The PDK used here is ASAP7 with modified .lib files: the timing, capacitance and power values were changed, while the .lef, .gds and wire RC files are unchanged. All results below are for the modified .lib, and differ from what the original PDK gives.

**config.mk**
```make
export PLATFORM = asap7
export DESIGN_NAME = router_arbiter
export DESIGN_NICKNAME = d
export VERILOG_FILES = /design/src/rtl/router_arbiter.sv
export SDC_FILE = /design/constraint.sdc
export NUM_CORES = 1
export LEC_CHECK = 0
export BC_NLDM_LIB_FILES = /design/modified/asap7sc7p5t_AO_RVT_FF_nldm_211120.lib /design/modified/asap7sc7p5t_INVBUF_RVT_FF_nldm_220122.lib /design/modified/asap7sc7p5t_OA_RVT_FF_nldm_211120.lib /design/modified/asap7sc7p5t_SIMPLE_RVT_FF_nldm_211120.lib /design/modified/asap7sc7p5t_SEQ_RVT_FF_nldm_220123.lib
export BUFFER_PORTS_ARGS = -buffer_cell BUFx2_ASAP7_75t_R
export CORE_MARGIN = 1
export CORE_UTILIZATION = 30
export CORNER = BC
export DETAILED_ROUTE_END_ITERATION = 12
export GPL_ROUTABILITY_DRIVEN = 0
export PLACE_DENSITY_LB_ADDON = 0.12
export SLEW_MARGIN = 15
export SYNTH_ARGS = -nofsm -noshare
export SYNTH_HDL_FRONTEND = slang
export SYNTH_SLANG_ARGS = --single-unit
```
**constraint.sdc**
```tcl
# times in ps, capacitances in fF
create_clock -name clk -period 480 [get_ports clk]
set_input_delay 96 -clock clk [delete_from_list [all_inputs] [get_ports clk]]
set_output_delay 96 -clock clk [all_outputs]
set_load 0.5 [all_outputs]
```
**src/rtl/router_arbiter.sv**
```systemverilog
// router_arbiter: three buffered inputs (east, west, inject) steered by destination id
// to three registered outputs (east, west, scheduler) with per-output round-robin arbitration.
`default_nettype none

module router_arbiter #(
    parameter int PKT_W      = 34,
    parameter int ID_W       = 2,
    parameter int FIFO_DEPTH = 4
) (
    input  logic             clk,
    input  logic             rst,
    input  logic [ID_W-1:0]  core_id,
    input  logic [PKT_W-1:0] east_in_pkt,
    input  logic             east_in_valid,
    output logic             east_in_ready,
    input  logic [PKT_W-1:0] west_in_pkt,
    input  logic             west_in_valid,
    output logic             west_in_ready,
    input  logic [PKT_W-1:0] inj_pkt,
    input  logic             inj_valid,
    output logic             inj_ready,
    output logic [PKT_W-1:0] east_out_pkt,
    output logic             east_out_valid,
    input  logic             east_out_ready,
    output logic [PKT_W-1:0] west_out_pkt,
    output logic             west_out_valid,
    input  logic             west_out_ready,
    output logic [PKT_W-1:0] sched_pkt,
    output logic             sched_valid,
    input  logic             sched_ready
);

    localparam int PTR_W = $clog2(FIFO_DEPTH);
    localparam int CNT_W = PTR_W + 1;

    // Source index: 0 east, 1 west, 2 inject. Output index: 0 east, 1 west, 2 sched.
    logic [PKT_W-1:0] src_pkt   [3];
    logic [PKT_W-1:0] head      [3];
    logic [ID_W-1:0]  dest      [3];
    logic [2:0]       src_valid;
    logic [2:0]       src_ready;
    logic [2:0]       not_full;
    logic [2:0]       not_empty;
    logic [2:0]       push;
    logic [2:0]       pop;
    logic             ready_en;

    logic [2:0]       req       [3];
    logic [1:0]       rr_ptr    [3];
    logic [1:0]       gnt_idx   [3];
    logic [2:0]       load;
    logic [2:0]       out_valid;
    logic [2:0]       out_ready;
    logic [PKT_W-1:0] out_pkt   [3];

    assign src_pkt[0]   = east_in_pkt;
    assign src_pkt[1]   = west_in_pkt;
    assign src_pkt[2]   = inj_pkt;
    assign src_valid    = {inj_valid, west_in_valid, east_in_valid};
    // ready_en keeps every input closed while reset is held and for the first edge after it.
    assign src_ready    = not_full & {3{ready_en}};
    assign push         = src_valid & src_ready;
    assign east_in_ready = src_ready[0];
    assign west_in_ready = src_ready[1];
    assign inj_ready     = src_ready[2];

    generate
        for (genvar i = 0; i < 3; i++) begin : g_fifo
            logic [PKT_W-1:0] mem [FIFO_DEPTH];
            logic [PTR_W-1:0] wr_ptr;
            logic [PTR_W-1:0] rd_ptr;
            logic [CNT_W-1:0] count;

            always_ff @(posedge clk or negedge rst) begin
                if (!rst) begin
                    wr_ptr <= '0;
                    rd_ptr <= '0;
                    count  <= '0;
                end else begin
                    if (push[i]) wr_ptr <= wr_ptr + 1'b1;
                    if (pop[i])  rd_ptr <= rd_ptr + 1'b1;
                    case ({push[i], pop[i]})
                        2'b10:   count <= count + 1'b1;
                        2'b01:   count <= count - 1'b1;
                        default: count <= count;
                    endcase
                end
            end

            always_ff @(posedge clk) begin
                if (push[i]) mem[wr_ptr] <= src_pkt[i];
            end

            assign head[i]      = mem[rd_ptr];
            assign dest[i]      = head[i][PKT_W-1 -: ID_W];
            assign not_empty[i] = (count != '0);
            assign not_full[i]  = (count != CNT_W'(FIFO_DEPTH));
        end
    endgenerate

    always_comb begin
        for (int o = 0; o < 3; o++) req[o] = '0;
        for (int i = 0; i < 3; i++) begin
            if (not_empty[i]) begin
                if (dest[i] == core_id)     req[2][i] = 1'b1;
                else if (dest[i] > core_id) req[0][i] = 1'b1;
                else                        req[1][i] = 1'b1;
            end
        end
    end

    // Scan from rr_ptr+2 down to rr_ptr so the candidate nearest rr_ptr wins.
    always_comb begin
        logic [1:0] cand;
        cand = 2'd0;
        pop  = '0;
        load = '0;
        for (int o = 0; o < 3; o++) begin
            gnt_idx[o] = 2'd0;
            for (int k = 2; k >= 0; k--) begin
                cand = 2'((int'(rr_ptr[o]) + k) % 3);
                if (req[o][cand]) gnt_idx[o] = cand;
            end
            load[o] = (|req[o]) && (!out_valid[o] || out_ready[o]);
            if (load[o]) pop[gnt_idx[o]] = 1'b1;
        end
    end

    always_ff @(posedge clk or negedge rst) begin
        if (!rst) begin
            ready_en <= 1'b0;
            for (int o = 0; o < 3; o++) begin
                out_valid[o] <= 1'b0;
                out_pkt[o]   <= '0;
                rr_ptr[o]    <= 2'd0;
            end
        end else begin
            ready_en <= 1'b1;
            for (int o = 0; o < 3; o++) begin
                if (load[o]) begin
                    out_valid[o] <= 1'b1;
                    out_pkt[o]   <= head[gnt_idx[o]];
                    rr_ptr[o]    <= (gnt_idx[o] == 2'd2) ? 2'd0 : gnt_idx[o] + 2'd1;
                end else if (out_ready[o]) begin
                    out_valid[o] <= 1'b0;
                end
            end
        end
    end

    assign out_ready      = {sched_ready, west_out_ready, east_out_ready};
    assign east_out_pkt   = out_pkt[0];
    assign west_out_pkt   = out_pkt[1];
    assign sched_pkt      = out_pkt[2];
    assign east_out_valid = out_valid[0];
    assign west_out_valid = out_valid[1];
    assign sched_valid    = out_valid[2];

endmodule

`default_nettype wire
```
**asap7_excerpts/config.mk**
```make
# Excerpt of asap7/config.mk
# A value set with ?= is a default, which the design's own settings replace.
export DONT_USE_CELLS          = *x1p*_ASAP7* *xp*_ASAP7*
export DONT_USE_CELLS          += SDF* ICG*
export IO_PLACER_H             ?= M4
export IO_PLACER_V             ?= M5
export MIN_ROUTING_LAYER       ?= M2
export MIN_CLK_ROUTING_LAYER   ?= M4
export MAX_ROUTING_LAYER       ?= M7
```
**asap7_excerpts/tech.lef**
```lef
# Excerpt of asap7/lef/asap7_tech_1x_201209.lef
LAYER M1
  TYPE ROUTING ;
  DIRECTION VERTICAL ;
  PITCH 0.036 ;
  WIDTH 0.018 ;
END M1
LAYER M2
  TYPE ROUTING ;
  DIRECTION HORIZONTAL ;
  WIDTH 0.018 ;
  PITCH 0.045 0.036 ;
END M2
LAYER M3
  TYPE ROUTING ;
  DIRECTION VERTICAL ;
  PITCH 0.036 ;
  WIDTH 0.018 ;
END M3
LAYER M4
  TYPE ROUTING ;
  DIRECTION HORIZONTAL ;
  PITCH 0.048 ;
  WIDTH 0.024 ;
END M4
LAYER M5
  TYPE ROUTING ;
  DIRECTION VERTICAL ;
  PITCH 0.048 ;
  WIDTH 0.024 ;
END M5
LAYER M6
  TYPE ROUTING ;
  DIRECTION HORIZONTAL ;
  PITCH 0.064 ;
  WIDTH 0.032 ;
END M6
LAYER M7
  TYPE ROUTING ;
  DIRECTION VERTICAL ;
  PITCH 0.064 ;
  WIDTH 0.032 ;
  TYPE ROUTING ;
  DIRECTION VERTICAL ;
END M7
# Excerpt of asap7/lef/asap7sc7p5t_28_R_1x_220121a.lef
SITE asap7sc7p5t
  CLASS CORE ;
  SIZE 0.054 BY 0.270 ;
END asap7sc7p5t
```
**asap7_excerpts/setRC.tcl**
```tcl
# Excerpt of asap7/setRC.tcl
# Resistance in kohm and capacitance in fF, per um of wire. Final timing uses extracted values instead.
set_layer_rc -layer M2 -resistance 4.62311E-02 -capacitance 1.84542E-01
set_layer_rc -layer M3 -resistance 3.63251E-02 -capacitance 1.53955E-01
set_layer_rc -layer M4 -resistance 2.03083E-02 -capacitance 1.89434E-01
set_layer_rc -layer M5 -resistance 1.93005E-02 -capacitance 1.71593E-01
set_layer_rc -layer M6 -resistance 1.18619E-02 -capacitance 1.76146E-01
set_layer_rc -layer M7 -resistance 1.25311E-02 -capacitance 1.47030E-01
set_wire_rc -signal -resistance 3.23151E-02 -capacitance 1.73323E-01
set_wire_rc -clock -resistance 5.13971E-02 -capacitance 1.44549E-01
```
**asap7_excerpts/modified/cells.lib**
```liberty
/* Modified .lib (not the original ASAP7 values) */
/* Excerpt of the modified library that the flow read. Cells: for some kinds of gate, the type with
   the most total area after synthesis of run 1. Some cells of the worst setup path after synthesis
   of run 1 are included. Some of that path's arcs have their delay table, with only the index
   points near the path's slews and loads. Where several tables fit an arc's edges, the slowest sets
   its delay; tables that set no delay on this path are left out. The other tables are samples, cut
   to their first index points. Units and nominal conditions, the same in each file, are given once.
   Other cells, attributes and tables are omitted. */
/* /design/modified/asap7sc7p5t_AO_RVT_FF_nldm_211120.lib (modified) */
library (asap7sc7p5t_AO_RVT_FF_nldm_211120) {
  delay_model : table_lookup;
  capacitive_load_unit (1,ff);
  leakage_power_unit : "1pW";
  time_unit : "1ps";
  voltage_unit : "1V";
  nom_voltage : 0.77;
  lu_table_template (delay_template_7x7_x1) {
    variable_1 : input_net_transition;
    variable_2 : total_output_net_capacitance;
  }
  power_lut_template (power_template_7x7_x1) {
    variable_1 : input_transition_time;
    variable_2 : total_output_net_capacitance;
  }
  cell (AO21x1_ASAP7_75t_R) {
    area : 0.08748;
    leakage_power () {
      value : 77.0942;
    }
    pin (Y) {
      direction : output;
      function : "(A1 * A2) + (B)";
      internal_power () {
        related_pin : "B";
        when : "(!A1 * !A2)";
        rise_power (power_template_7x7_x1) {
          index_1 ("5, 10");
          index_2 ("0.72, 1.44");
          values ( \
            "0.0822116, 0.0860792", \
            "0.0782641, 0.0814466" \
          );
        }
      }
    }
    pin (A1) {
      direction : input;
      capacitance : 0.843211;
    }
    pin (A2) {
      direction : input;
      capacitance : 0.862475;
    }
    pin (B) {
      direction : input;
      capacitance : 0.86287;
    }
  }
  cell (AOI221x1_ASAP7_75t_R) {
    area : 0.20412;
    pin (Y) {
      direction : output;
      function : "(!A1 * !B1 * !C) + (!A1 * !B2 * !C) + (!A2 * !B1 * !C) + (!A2 * !B2 * !C)";
      timing () {
        related_pin : "C";
        timing_sense : negative_unate;
        timing_type : combinational;
        when : "(A1 * !A2 * B1 * !B2)";
        cell_rise (delay_template_7x7_x1) {
          index_1 ("10, 20");
          index_2 ("2.88, 5.76");
          values ( \
            "11.4416, 18.0711", \
            "13.2125, 19.8517" \
          );
        }
      }
    }
    pin (A1) {
      direction : input;
      capacitance : 1.3269;
    }
    pin (A2) {
      direction : input;
      capacitance : 1.2644;
    }
    pin (B1) {
      direction : input;
      capacitance : 1.33016;
    }
    pin (B2) {
      direction : input;
      capacitance : 1.27459;
    }
    pin (C) {
      direction : input;
      capacitance : 1.29654;
    }
  }
}
/* /design/modified/asap7sc7p5t_INVBUF_RVT_FF_nldm_220122.lib (modified) */
library (asap7sc7p5t_INVBUF_RVT_FF_nldm_211120) {
  lu_table_template (delay_template_7x7_x1) {
    variable_1 : input_net_transition;
    variable_2 : total_output_net_capacitance;
  }
  cell (BUFx2_ASAP7_75t_R) {
    area : 0.0729;
    leakage_power () {
      value : 113.942;
    }
    pin (Y) {
      direction : output;
      function : "A";
      timing () {
        related_pin : "A";
        timing_sense : positive_unate;
        timing_type : combinational;
        cell_rise (delay_template_7x7_x1) {
          index_1 ("5, 10, 20");
          index_2 ("2.88, 5.76, 11.52");
          values ( \
            "9.84477, 12.5105, 17.5545", \
            "10.8432, 13.5106, 18.5537", \
            "12.6101, 15.2707, 20.3131" \
          );
        }
      }
    }
    pin (A) {
      direction : input;
      capacitance : 0.784777;
    }
  }
  cell (INVx1_ASAP7_75t_R) {
    area : 0.04374;
    leakage_power () {
      value : 31.3116;
    }
    pin (Y) {
      direction : output;
      function : "!A";
      timing () {
        related_pin : "A";
        timing_sense : negative_unate;
        timing_type : combinational;
        cell_fall (delay_template_7x7_x1) {
          index_1 ("10, 20, 40, 80");
          index_2 ("1.44, 2.88, 5.76");
          values ( \
            "5.47633, 7.84509, 12.4025", \
            "7.01054, 9.90764, 14.6619", \
            "8.98152, 12.8991, 18.8024", \
            "11.4022, 16.5745, 24.5826" \
          );
        }
      }
    }
    pin (A) {
      direction : input;
      capacitance : 0.861482;
    }
  }
}
/* /design/modified/asap7sc7p5t_OA_RVT_FF_nldm_211120.lib (modified) */
library (asap7sc7p5t_OA_RVT_FF_nldm_211120) {
  lu_table_template (delay_template_7x7_x1) {
    variable_1 : input_net_transition;
    variable_2 : total_output_net_capacitance;
  }
  cell (OA211x2_ASAP7_75t_R) {
    area : 0.11664;
    leakage_power () {
      value : 93.3895;
    }
    pin (Y) {
      direction : output;
      function : "(A1 * B * C) + (A2 * B * C)";
    }
    pin (A1) {
      direction : input;
      capacitance : 0.600694;
    }
    pin (A2) {
      direction : input;
      capacitance : 0.633165;
    }
    pin (B) {
      direction : input;
      capacitance : 0.485089;
    }
    pin (C) {
      direction : input;
      capacitance : 0.49646;
    }
  }
  cell (OA21x2_ASAP7_75t_R) {
    area : 0.10206;
    pin (Y) {
      direction : output;
      function : "(A1 * B) + (A2 * B)";
      timing () {
        related_pin : "A1";
        timing_sense : positive_unate;
        timing_type : combinational;
        cell_fall (delay_template_7x7_x1) {
          index_1 ("5, 10");
          index_2 ("1.44, 2.88");
          values ( \
            "12.7416, 14.6058", \
            "13.5417, 15.4021" \
          );
        }
      }
    }
    pin (A1) {
      direction : input;
      capacitance : 0.686376;
    }
    pin (A2) {
      direction : input;
      capacitance : 0.719824;
    }
    pin (B) {
      direction : input;
      capacitance : 0.706316;
    }
  }
}
/* /design/modified/asap7sc7p5t_SIMPLE_RVT_FF_nldm_211120.lib (modified) */
library (asap7sc7p5t_SIMPLE_RVT_FF_nldm_250407) {
  lu_table_template (delay_template_7x7) {
    variable_1 : input_net_transition;
    variable_2 : total_output_net_capacitance;
  }
  power_lut_template (power_template_7x7) {
    variable_1 : input_transition_time;
    variable_2 : total_output_net_capacitance;
  }
  cell (AND2x2_ASAP7_75t_R) {
    area : 0.08748;
    cell_leakage_power : 99.6146;
    leakage_power () {
      value : 99.6146;
    }
    pin (Y) {
      direction : output;
      function : "(A * B)";
    }
    pin (A) {
      direction : input;
      capacitance : 0.599459;
    }
    pin (B) {
      direction : input;
      capacitance : 0.611632;
    }
  }
  cell (AND3x1_ASAP7_75t_R) {
    area : 0.08748;
    pin (Y) {
      direction : output;
      function : "(A * B * C)";
      timing () {
        related_pin : "C";
        timing_sense : positive_unate;
        timing_type : combinational;
        cell_rise (delay_template_7x7) {
          index_1 ("10, 20, 40, 80");
          index_2 ("0.72, 1.44, 2.88");
          values ( \
            "16.3797, 18.772, 22.8702", \
            "17.4824, 19.8827, 23.9919", \
            "19.0713, 21.5387, 25.7178", \
            "21.5321, 24.0639, 28.2765" \
          );
        }
      }
    }
    pin (A) {
      direction : input;
      capacitance : 0.692521;
    }
    pin (B) {
      direction : input;
      capacitance : 0.649194;
    }
    pin (C) {
      direction : input;
      capacitance : 0.684142;
    }
  }
  cell (MAJx2_ASAP7_75t_R) {
    area : 0.13122;
    cell_leakage_power : 222.403;
    leakage_power () {
      value : 222.403;
    }
    pin (Y) {
      direction : output;
      function : "(A * B) + (A * C) + (B * C)";
      timing () {
        related_pin : "A";
        timing_sense : positive_unate;
        timing_type : combinational;
        cell_rise (delay_template_7x7) {
          index_1 ("5, 10, 20");
          index_2 ("1.44, 2.88");
          values ( \
            "9.71256, 11.2152", \
            "10.5567, 12.057", \
            "12.2265, 13.7224" \
          );
        }
      }
    }
    pin (A) {
      direction : input;
      capacitance : 0.759102;
    }
    pin (B) {
      direction : input;
      capacitance : 1.4383;
    }
    pin (C) {
      direction : input;
      capacitance : 1.23862;
    }
  }
  cell (NAND2x1_ASAP7_75t_R) {
    area : 0.08748;
    cell_leakage_power : 83.9762;
    leakage_power () {
      value : 83.9762;
    }
    pin (Y) {
      direction : output;
      function : "(!A) + (!B)";
      timing () {
        related_pin : "A";
        timing_sense : negative_unate;
        timing_type : combinational;
        cell_rise (delay_template_7x7) {
          index_1 ("5, 10");
          index_2 ("0.72, 1.44, 2.88");
          values ( \
            "5.35091, 6.73247, 9.41802", \
            "6.48185, 7.87166, 10.5755" \
          );
        }
      }
    }
    pin (A) {
      direction : input;
      capacitance : 1.38109;
    }
    pin (B) {
      direction : input;
      capacitance : 1.3831;
    }
  }
  cell (NOR2x1_ASAP7_75t_R) {
    area : 0.08748;
    cell_leakage_power : 69.2681;
    leakage_power () {
      value : 69.2681;
    }
    pin (Y) {
      direction : output;
      function : "(!A * !B)";
      timing () {
        related_pin : "A";
        timing_sense : negative_unate;
        timing_type : combinational;
        cell_rise (delay_template_7x7) {
          index_1 ("5, 10");
          index_2 ("0.72, 1.44");
          values ( \
            "3.91273, 5.00209", \
            "4.61554, 5.73967" \
          );
        }
      }
      internal_power () {
        related_pin : "B";
        rise_power (power_template_7x7) {
          index_1 ("5, 10, 20");
          index_2 ("0.72, 1.44");
          values ( \
            "0.466222, 0.476996", \
            "0.454242, 0.463178", \
            "0.452126, 0.456659" \
          );
        }
      }
    }
    pin (A) {
      direction : input;
      capacitance : 1.06765;
    }
    pin (B) {
      direction : input;
      capacitance : 1.08211;
    }
  }
  cell (OR2x2_ASAP7_75t_R) {
    area : 0.08748;
    cell_leakage_power : 169.81;
    leakage_power () {
      value : 169.81;
    }
    pin (Y) {
      direction : output;
      function : "(A) + (B)";
      timing () {
        related_pin : "A";
        timing_sense : positive_unate;
        timing_type : combinational;
        cell_fall (delay_template_7x7) {
          index_1 ("5, 10, 20");
          index_2 ("1.44, 2.88, 5.76");
          values ( \
            "10.9693, 12.591, 15.294", \
            "11.752, 13.3724, 16.0789", \
            "13.2271, 14.8481, 17.5516" \
          );
        }
      }
    }
    pin (A) {
      direction : input;
      capacitance : 0.67746;
    }
    pin (B) {
      direction : input;
      capacitance : 0.67501;
    }
  }
  cell (TIEHIx1_ASAP7_75t_R) {
    area : 0.04374;
    cell_leakage_power : 1.30592;
    leakage_power () {
      value : 1.30592;
    }
    pin (H) {
      direction : output;
      function : "1";
    }
  }
  cell (XNOR2x2_ASAP7_75t_R) {
    area : 0.16038;
    cell_leakage_power : 262.421;
    leakage_power () {
      value : 262.421;
    }
    pin (Y) {
      direction : output;
      function : "(A * B) + (!A * !B)";
      timing () {
        related_pin : "B";
        timing_sense : non_unate;
        timing_type : combinational;
        cell_rise (delay_template_7x7) {
          index_1 ("5, 10");
          index_2 ("1.44, 2.88");
          values ( \
            "13.5879, 15.1108", \
            "14.5712, 16.0894" \
          );
        }
      }
    }
    pin (A) {
      direction : input;
      capacitance : 1.13635;
    }
    pin (B) {
      direction : input;
      capacitance : 1.06506;
    }
  }
}
/* /design/modified/asap7sc7p5t_SEQ_RVT_FF_nldm_220123.lib (modified) */
library (asap7sc7p5t_SEQ_RVT_FF_nldm_220123) {
  lu_table_template (delay_template_7x7) {
    variable_1 : input_net_transition;
    variable_2 : total_output_net_capacitance;
  }
  power_lut_template (passive_power_template_7x1) {
    variable_1 : input_transition_time;
  }
  cell (DFFHQNx1_ASAP7_75t_R) {
    area : 0.2916;
    leakage_power () {
      value : 217.005;
    }
    pin (QN) {
      direction : output;
      function : "IQN";
      timing () {
        related_pin : "CLK";
        timing_sense : non_unate;
        timing_type : rising_edge;
        cell_rise (delay_template_7x7) {
          index_1 ("5, 10");
          index_2 ("0.72, 1.44, 2.88");
          values ( \
            "29.3668, 32.265, 37.0036", \
            "30.7352, 33.5988, 38.3428" \
          );
        }
      }
    }
    pin (CLK) {
      direction : input;
      capacitance : 0.756914;
      internal_power () {
        when : "(!D * !QN)";
        fall_power (passive_power_template_7x1) {
          index_1 ("5, 10");
          values ( \
            "0.445262, 0.441668" \
          );
        }
      }
    }
    pin (D) {
      direction : input;
      capacitance : 0.900957;
    }
    ff (IQN,IQNN) {
      clocked_on : "CLK";
      next_state : "!D";
    }
  }
}
```
(results with the modified .lib)
Use of the excerpt's cells after synthesis of run 1
{"cell_type": "DFFHQNx1", "count": 408, "area_um2": 118.973}
{"cell_type": "AO21x1", "count": 590, "area_um2": 51.613}
{"cell_type": "NOR2x1", "count": 463, "area_um2": 40.503}
{"cell_type": "OA211x2", "count": 178, "area_um2": 20.762}
{"cell_type": "NAND2x1", "count": 196, "area_um2": 17.146}
{"cell_type": "BUFx2", "count": 211, "area_um2": 15.382}
{"cell_type": "INVx1", "count": 278, "area_um2": 12.160}
{"cell_type": "AND2x2", "count": 127, "area_um2": 11.110}
{"cell_type": "OR2x2", "count": 67, "area_um2": 5.861}
{"cell_type": "OA21x2", "count": 55, "area_um2": 5.613}
{"cell_type": "XNOR2x2", "count": 24, "area_um2": 3.849}
{"cell_type": "AND3x1", "count": 37, "area_um2": 3.237}
{"cell_type": "AOI221x1", "count": 4, "area_um2": 0.816}
{"cell_type": "MAJx2", "count": 1, "area_um2": 0.131}
{"cell_type": "TIEHIx1", "count": 1, "area_um2": 0.044}
{"cell_type": "types not in the excerpt (30)", "count": 369, "area_um2": 80.627}
{"cell_type": "total", "count": 3009, "area_um2": 387.828}

Worst setup path after synthesis of run 1, arc by arc
OpenSTA, ideal clock, no wires.
{"block": "synth_launch", "path_type": "input -> register", "input_arrival_ps": 96.0}
{"cell_type": "BUFx2", "arc": "A->Y", "edges": "rise->rise", "input_slew_ps": 0.0, "fanout": 9, "output_load_fF": 9.77, "cell_delay_ps": 15.0}
{"cell_type": "INVx1", "arc": "A->Y", "edges": "rise->fall", "input_slew_ps": 20.6, "fanout": 5, "output_load_fF": 4.31, "cell_delay_ps": 12.4}
{"cell_type": "OR2x2", "arc": "A->Y", "edges": "fall->fall", "input_slew_ps": 17.0, "fanout": 1, "output_load_fF": 0.66, "cell_delay_ps": 11.9}
{"cell_type": "OR5x1", "arc": "E->Y", "edges": "fall->fall", "input_slew_ps": 4.4, "fanout": 2, "output_load_fF": 1.93, "cell_delay_ps": 24.0}
{"cell_type": "AND2x2", "arc": "A->Y", "edges": "fall->fall", "input_slew_ps": 11.7, "fanout": 2, "output_load_fF": 2.02, "cell_delay_ps": 16.5}
{"cell_type": "OA21x2", "arc": "A1->Y", "edges": "fall->fall", "input_slew_ps": 8.0, "fanout": 2, "output_load_fF": 1.35, "cell_delay_ps": 13.1}
{"cell_type": "OA211x2", "arc": "A2->Y", "edges": "fall->fall", "input_slew_ps": 5.9, "fanout": 4, "output_load_fF": 3.69, "cell_delay_ps": 19.9}
{"cell_type": "AOI221x1", "arc": "C->Y", "edges": "fall->rise", "input_slew_ps": 12.7, "fanout": 6, "output_load_fF": 5.65, "cell_delay_ps": 18.3}
{"cell_type": "AND3x1", "arc": "C->Y", "edges": "rise->rise", "input_slew_ps": 33.7, "fanout": 1, "output_load_fF": 0.85, "cell_delay_ps": 19.0}
{"cell_type": "AO21x1", "arc": "B->Y", "edges": "rise->rise", "input_slew_ps": 9.5, "fanout": 1, "output_load_fF": 1.07, "cell_delay_ps": 7.7}
{"cell_type": "XNOR2x2", "arc": "B->Y", "edges": "rise->rise", "input_slew_ps": 6.3, "fanout": 1, "output_load_fF": 0.90, "cell_delay_ps": 13.3}
{"block": "synth_capture", "arrival_time_ps": 267.2, "required_ps": 467.4, "slack_ps": 200.2}

(results with the modified .lib)
==> out/results.ini, run 1 <==
[clock_tree]
cts_resized=0
ctsHoldBuffers=0
cts_buffer_depth=3
clock_latency_ps=61
tritoncts=done
cts_setup_buffers=0
path_clk_slew_ps=14
clkSinkCount=541
cts_buffers=28
cts_root_buf=BUFx8
htreeDepth=1

[placed_design]
pre_cts_slack_ps=142
dp_hpwl_um=7720
portBuffers=219

[global_route]
grt_overflow=0
grt_max_degree=102
grt.total_usage=0.0889
grt_pass1_wl_um=15600
grt_pass1_vias=23900

[sta]
setup_slack_ps=111
min_period_ps=369
final-setup-viol-count=0
fin_setup_tns_ps=0
tightest_slew_ps=301
hold_violations=0
skew_ps=13.3
period_share=0.769
rsz0062_at_grt=false
slew-limit-headroom=0.0605
finalMaxSlewViolations=0
max_freq_mhz=2710

[layout]
drive_gt1_frac=0.248
areaGrowthSynthToFinish_pct=7.84
diodes=0
finish.net_count=3314
final_common_cell=AO21x1
layout_common_cells=AO21x1, NOR2x1, DFFHQNx1

[floorplan]
core_area_um2=1280
die_area_um2=1440
start_util=0.303
ios=220
die_x_um=38.0
die_y_um=38.0
fp-row-count=132

[drt]
vias=27100
drtIter0Drc=640
dr_wl_m3_um=5060
wl_m4_um=871
drt_pre_antenna_iters=4
drt-total-wl_um=11000
antenna_left=0
via_per_inst=7.63
wl_per_cell_um=3.09
m2Wirelength_um=4730
drcViolationCount=0

[synth]
synthFlopType=DFFHQNx1
yosys_warnings=1
seq_area_frac_synth=0.437
synth_area_um2=388
syn_area_per_cell_um2=0.129
synthCells=3009
async_flop_share=0.246
synth.distinct_cells=45
ys_seq_elements=541

[worst_setup_path]
start_kind=flop
cp.arrival_ps=412
rr_startpoint=g_fifo[2].rd_ptr[1]$_DFFE_PN0P_
crit_start=g_fifo[2].rd_ptr[1]$_DFFE_PN0P_
worstPathMaxFanout=38
cp.required_ps=523
endpoint_kind=flop
crit_type=reg -> reg

[min_path]
worstHoldStart=east_out_pkt[8]$_DFFE_PN0P_
hold_class=reg -> reg

[run]
drv_cap=0

[status]
status=complete, no violations

-- critical path: stages, from the launching register on --
cell,delay (ps)
DFFASRHQNx1,38
INVx1,49
OA211x2,49
OA221x2,19
AO221x1,18
AO21x1,12
AO221x1,37
BUFx3,23
AO21x1,24
OA211x2,18
AOI21x1,6
-- registers in the layout, summed over array words and instances (netlist names) --
register,cells
west_out_pkt,34
out_valid,3
g_fifo.mem,408
g_fifo.count,9
ready_en,1
g_fifo.wr_ptr,6
g_fifo.rd_ptr,6
sched_pkt,34
rr_ptr,6
east_out_pkt,34
-- worst paths after layout --
check,end,slack [ps],cells past startpoint
setup / recovery,east_out_pkt[22]$_DFFE_PN0P_,111,10
hold / removal,east_out_pkt[8]$_DFFE_PN0P_,34,1
setup reg to reg,east_out_pkt[22]$_DFFE_PN0P_,111,10
hold reg to reg,east_out_pkt[8]$_DFFE_PN0P_,34,1
max in group asynchronous,east_out_pkt[6]$_DFFE_PN0P_,326,2
min in group asynchronous,g_fifo[2].wr_ptr[1]$_DFFE_PN0P_,37,1
-- synthesized netlist by cell type, drive strengths merged (28+ instances only) --
cell	count	share of area
NOR2	463	0.10
INV	281	0.032
OA211	178	0.054
DFFHQN	408	0.31
NAND2	196	0.044
OA21	55	0.014
DFFASRHQN	133	0.13
AND3	38	0.0086
AO21	590	0.13
OR2	68	0.016
XNOR2	28	0.012
OAI21	56	0.017
AND2	128	0.029
AOI21	71	0.021
BUF	222	0.043
-- stage by stage --
step,cells,hold slack [ps],utilization,cell area (um^2)
6_report,3555,33.9,0.327,418
5_1_grt,3555,34.9,0.327,418
4_1_cts,3554,33.9,0.326,418
3_5_place_dp,3502,33.7,0.318,406
3_3_place_gp,3502,33.7,0.318,406
2_1_floorplan,3142,32.7,-,394
-- final cells by class --
class	count	area [um^2]
timing repair buffer	252	20.0
fill	6002	862
multi-input combinational	1964	190
tie	134	5.86
sequential	541	169
clock buffer	41	10.2
clock inverter	11	1.20
tap	331	9.65
inverter	281	12.3
-- cells by family after synthesis --
| family | count (synthesis) | share of synthesized area |
|---|---|---|
| other | 1 | 0.000113 |
| buffers and inverters | 503 | 0.0745 |
| flip-flops | 541 | 0.437 |
| AO/OA/AOI/OAI | 1016 | 0.267 |
| AND/OR/NAND/NOR | 917 | 0.209 |
| adder cells (fa/ha/maj) | 1 | 0.000338 |
| XOR/XNOR | 30 | 0.0126 |
-- layer usage --
| metal | global-route usage | share of wire |
|---|---|---|
| M2 | 0.220 | 0.43 |
| M3 | 0.173 | 0.46 |
| M4 | 0.0247 | 0.079 |
| M5 | 0.0170 | 0.031 |
| M6 | 0 | 0 |
| M7 | 0 | 0 |
Power of run 1 is not shown: default switching activity piles up to over one toggle a cycle in this logic, so the estimate is an artifact.
==> run 2, diff against run 1 <==
Clock period 480 ps to 386 ps, I/O delays scaled along.
(results with the modified .lib)
==> out/results.ini, run 2 (synthesis gave the netlist of run 1 again) <==
[status]
status=complete, no violations

[sta]
finalMaxSlewViolations=0
fin_setup_tns_ps=0
hold_violations=0
tightest_slew_ps=220
final-setup-viol-count=0
rsz0062_at_grt=false
period_share=0.950
max_freq_mhz=2730
skew_ps=11.3
min_period_ps=367
slew-limit-headroom=0.312

[global_route]
grt_pass1_vias=23800
grt_pass1_wl_um=15600
grt.total_usage=0.0889
grt_overflow=0
grt_max_degree=105

[drt]
drcViolationCount=0
wl_per_cell_um=3.08
drtIter0Drc=666
vias=27300
via_per_inst=7.64
antenna_left=0
drt-total-wl_um=11000
drt_pre_antenna_iters=4

[floorplan]
start_util=0.303
core_area_um2=1280
ios=220
die_y_um=38.0
die_x_um=38.0
die_area_um2=1440
fp-row-count=132

[layout]
finish.net_count=3331
drive_gt1_frac=0.251
areaGrowthSynthToFinish_pct=8.60
layout_common_cells=AO21x1, NOR2x1, DFFHQNx1
diodes=0
largest_reg_flops=408
final_common_cell=AO21x1
largest_register=g_fifo.mem

[clock_tree]
tritoncts=done
clock_latency_ps=61
cts_resized=0
cts_buffers=29
cts_setup_buffers=0
path_clk_slew_ps=12
cts_root_buf=BUFx8
cts_buffer_depth=3
ctsHoldBuffers=0
htreeDepth=1
clkSinkCount=541

[worst_setup_path]
start_kind=flop
worstPathMaxFanout=74
endpoint_kind=flop
cp.arrival_ps=411
cp.required_ps=430
crit_type=reg -> reg

[placed_design]
dp_hpwl_um=7740
portBuffers=219

[min_path]
hold_class=in -> async

[run]
drv_cap=0

-- run 2: cell types whose count changed in the layout (fill, tap and decap cells not counted), sizes merged --
cell	previous run	this run
CKINVDC	1	3
BUF	293	305
INV	291	293
-- run 2: final timing paths --
kind / from / end / slack, ps / cells past startpoint
setup / recovery: g_fifo[1].rd_ptr[0]$_DFFE_PN0P_ / sched_pkt[30]$_DFFE_PN0P_ / 19 / 10
hold / removal: rst / g_fifo[2].wr_ptr[1]$_DFFE_PN0P_ / 18 / 1
setup reg to reg: g_fifo[1].rd_ptr[0]$_DFFE_PN0P_ / sched_pkt[30]$_DFFE_PN0P_ / 19 / 10
hold reg to reg: east_out_pkt[32]$_DFFE_PN0P_ / east_out_pkt[32]$_DFFE_PN0P_ / 34 / 1
max in group asynchronous: rst / west_out_pkt[19]$_DFFE_PN0P_ / 263 / 2
min in group clk: west_in_pkt[11] / g_fifo[1].mem[1][11]$_DFFE_PP_ / 24 / 2
-- run 2: routing by layer --
layer	vias to the layer above	track usage	part of all wire	routed length, um
M1	10200	-	-	-
M2	15500	0.221	0.43	4760
M3	1350	0.173	0.46	5070
M4	189	0.0204	0.073	799
M5	2	0.0194	0.034	379
M6	0	0	0	0
M7	-	0	0	0
-- run 2: final cells by class --
cell class / instances / area (um^2)
fillers: 5972 / 859
multi-input cells: 1964 / 190
flip-flops and latches: 541 / 169
repair buffers: 268 / 21.8
inverters: 281 / 12.3
clock buffers: 37 / 10.4
well taps: 331 / 9.65
tie cells: 134 / 5.86
clock inverters: 15 / 2.11
-- run 2: critical path, cell delays in order, from the launching register on --
cell	delay, ps
DFFASRHQNx1	65
BUFx6f	17
BUFx24	21
INVx1	66
BUFx3	26
OAI21x1	11
AO21x1	17
NOR2x1	8
AO21x1	11
OA211x2	18
AOI21x1	6
-- run 2: per-stage QoR --
step                instances  area [um^2]  utilization  setup slack (ps)  hold slack (ps)
global placement         3518          408        0.319              69.5             33.8
finish                   3571          421        0.329              19.3             18.4
floorplan                3142          394            -               125             32.7
global route             3571          421        0.329              11.7             17.0
detailed placement       3518          408        0.319              64.8             33.7
CTS                      3570          421        0.329              59.6             14.5
Power of run 2 is left out for the same reason.
==> run 3, diff against run 2 <==
Settings changed: CTS_BUF_LIST set to BUFx16f_ASAP7_75t_R.
(results with the modified .lib)
==> out/results.ini, run 3 (synthesis gave the netlist of run 1 again) <==
[status]
status=complete, no violations

[floorplan]
fp-row-count=132
ios=220
die_y_um=38.0
die_x_um=38.0
die_area_um2=1440
core_area_um2=1280
start_util=0.303

[clock_tree]
clkSinkCount=541
htreeDepth=1
cts_buffers=29
clock_latency_ps=53
ctsHoldBuffers=0
tritoncts=done
path_clk_slew_ps=12
cts_resized=0
cts_root_buf=BUFx16f
cts_buffer_depth=3
cts_setup_buffers=0

[worst_setup_path]
endpoint_kind=flop
crit_slowest_cell=INVx1
timing.critical_path.mode_cell=AO21x1
critPathMaxStageDelay_ps=67
timing.rr.end=sched_pkt[30]$_DFFE_PN0P_
crit_start=g_fifo[1].rd_ptr[0]$_DFFE_PN0P_
critPathBufInv=4
cp.required_ps=422
r2r_cells=10
path_cells=BUFx6f > BUFx24 > INVx1 > BUFx3 > OAI21x1 > AO21x1 > NOR2x1 > AO21x1 > OA211x2 > AOI21x1
cp.arrival_ps=407
crit_type=reg -> reg
rr_startpoint=g_fifo[1].rd_ptr[0]$_DFFE_PN0P_
worst-path-stages=10
cpLargestDelayFamily=buffers and inverters
start_kind=flop
worstPathMaxFanout=74
rrSetupSlack_ps=15
crit_end=sched_pkt[30]$_DFFE_PN0P_

[sta]
fin_setup_tns_ps=0
slew-limit-headroom=0.312
rsz0062_at_grt=false
finalMaxSlewViolations=0
max_freq_mhz=2690
hold_violations=0
period_share=0.962
tightest_slew_ps=220
final-setup-viol-count=0
min_period_ps=371
skew_ps=11.5

[drt]
wl_per_cell_um=3.08
vias=27300
via_per_inst=7.63
antenna_left=0
drt_pre_antenna_iters=4
drcViolationCount=0
drtIter0Drc=676
drt-total-wl_um=11000

[placed_design]
dp_hpwl_um=7740
portBuffers=219

[layout]
largest_register=g_fifo.mem
diodes=0
final_common_cell=AO21x1
finish.net_count=3331
largest_reg_flops=408
drive_gt1_frac=0.250
multi_input_area_um2=190
ff_latch_area_um2=169
fillCellCount=5975
layout_common_cells=AO21x1, NOR2x1, DFFHQNx1
areaGrowthSynthToFinish_pct=8.56

[global_route]
grt_pass1_vias=23800
grt.total_usage=0.0889
grt_pass1_wl_um=15600
grt_overflow=0
grt_max_degree=105

[min_path]
hold_class=in -> async

[run]
drv_cap=0

-- run 3: per-layer routing --
| metal | up-vias | global-route usage | wire (um) |
|---|---|---|---|
| M7 | - | 0 | 0 |
| M6 | 0 | 0 | 0 |
| M5 | 2 | 0.0195 | 377 |
| M4 | 179 | 0.0203 | 826 |
| M3 | 1377 | 0.173 | 5070 |
| M2 | 15500 | 0.221 | 4730 |
| M1 | 10200 | - | - |
-- run 3: worst min path at each step --
stage,from,end,slack [ps],cells past startpoint
CTS,west_in_pkt[24],g_fifo[1].mem[1][24]$_DFFE_PP_,20,2
global placement,sched_pkt[17]$_DFFE_PN0P_,sched_pkt[17]$_DFFE_PN0P_,34,1
finish,rst,g_fifo[2].wr_ptr[1]$_DFFE_PN0P_,27,1
floorplan,east_out_pkt[0]$_DFFE_PN0P_,east_out_pkt[0]$_DFFE_PN0P_,33,1
detailed placement,west_out_pkt[6]$_DFFE_PN0P_,west_out_pkt[6]$_DFFE_PN0P_,34,1
global route,rst,g_fifo[2].wr_ptr[1]$_DFFE_PN0P_,24,1
-- run 3: per-stage QoR --
step           utilization  worst slack [ps]  hold WS [ps]  cells  cell area, um^2
6_report             0.329              14.7          27.4   3571              421
3_5_place_dp         0.319              64.8          33.7   3518              408
4_1_cts              0.329              59.6          20.3   3570              421
5_1_grt              0.329              13.6          24.4   3571              421
2_1_floorplan            -               125          32.7   3142              394
3_3_place_gp         0.319              69.5          33.8   3518              408
-- run 3: final cells by class --
cell class,count,share of cell area
multi-input combinational,1964,0.450
sequential,541,0.402
timing repair buffer,268,0.0519
inverter,281,0.0293
clock buffer,31,0.0236
tap,331,0.0229
tie,134,0.0139
clock inverter,21,0.00571
Power of run 3 is left out for the same reason.
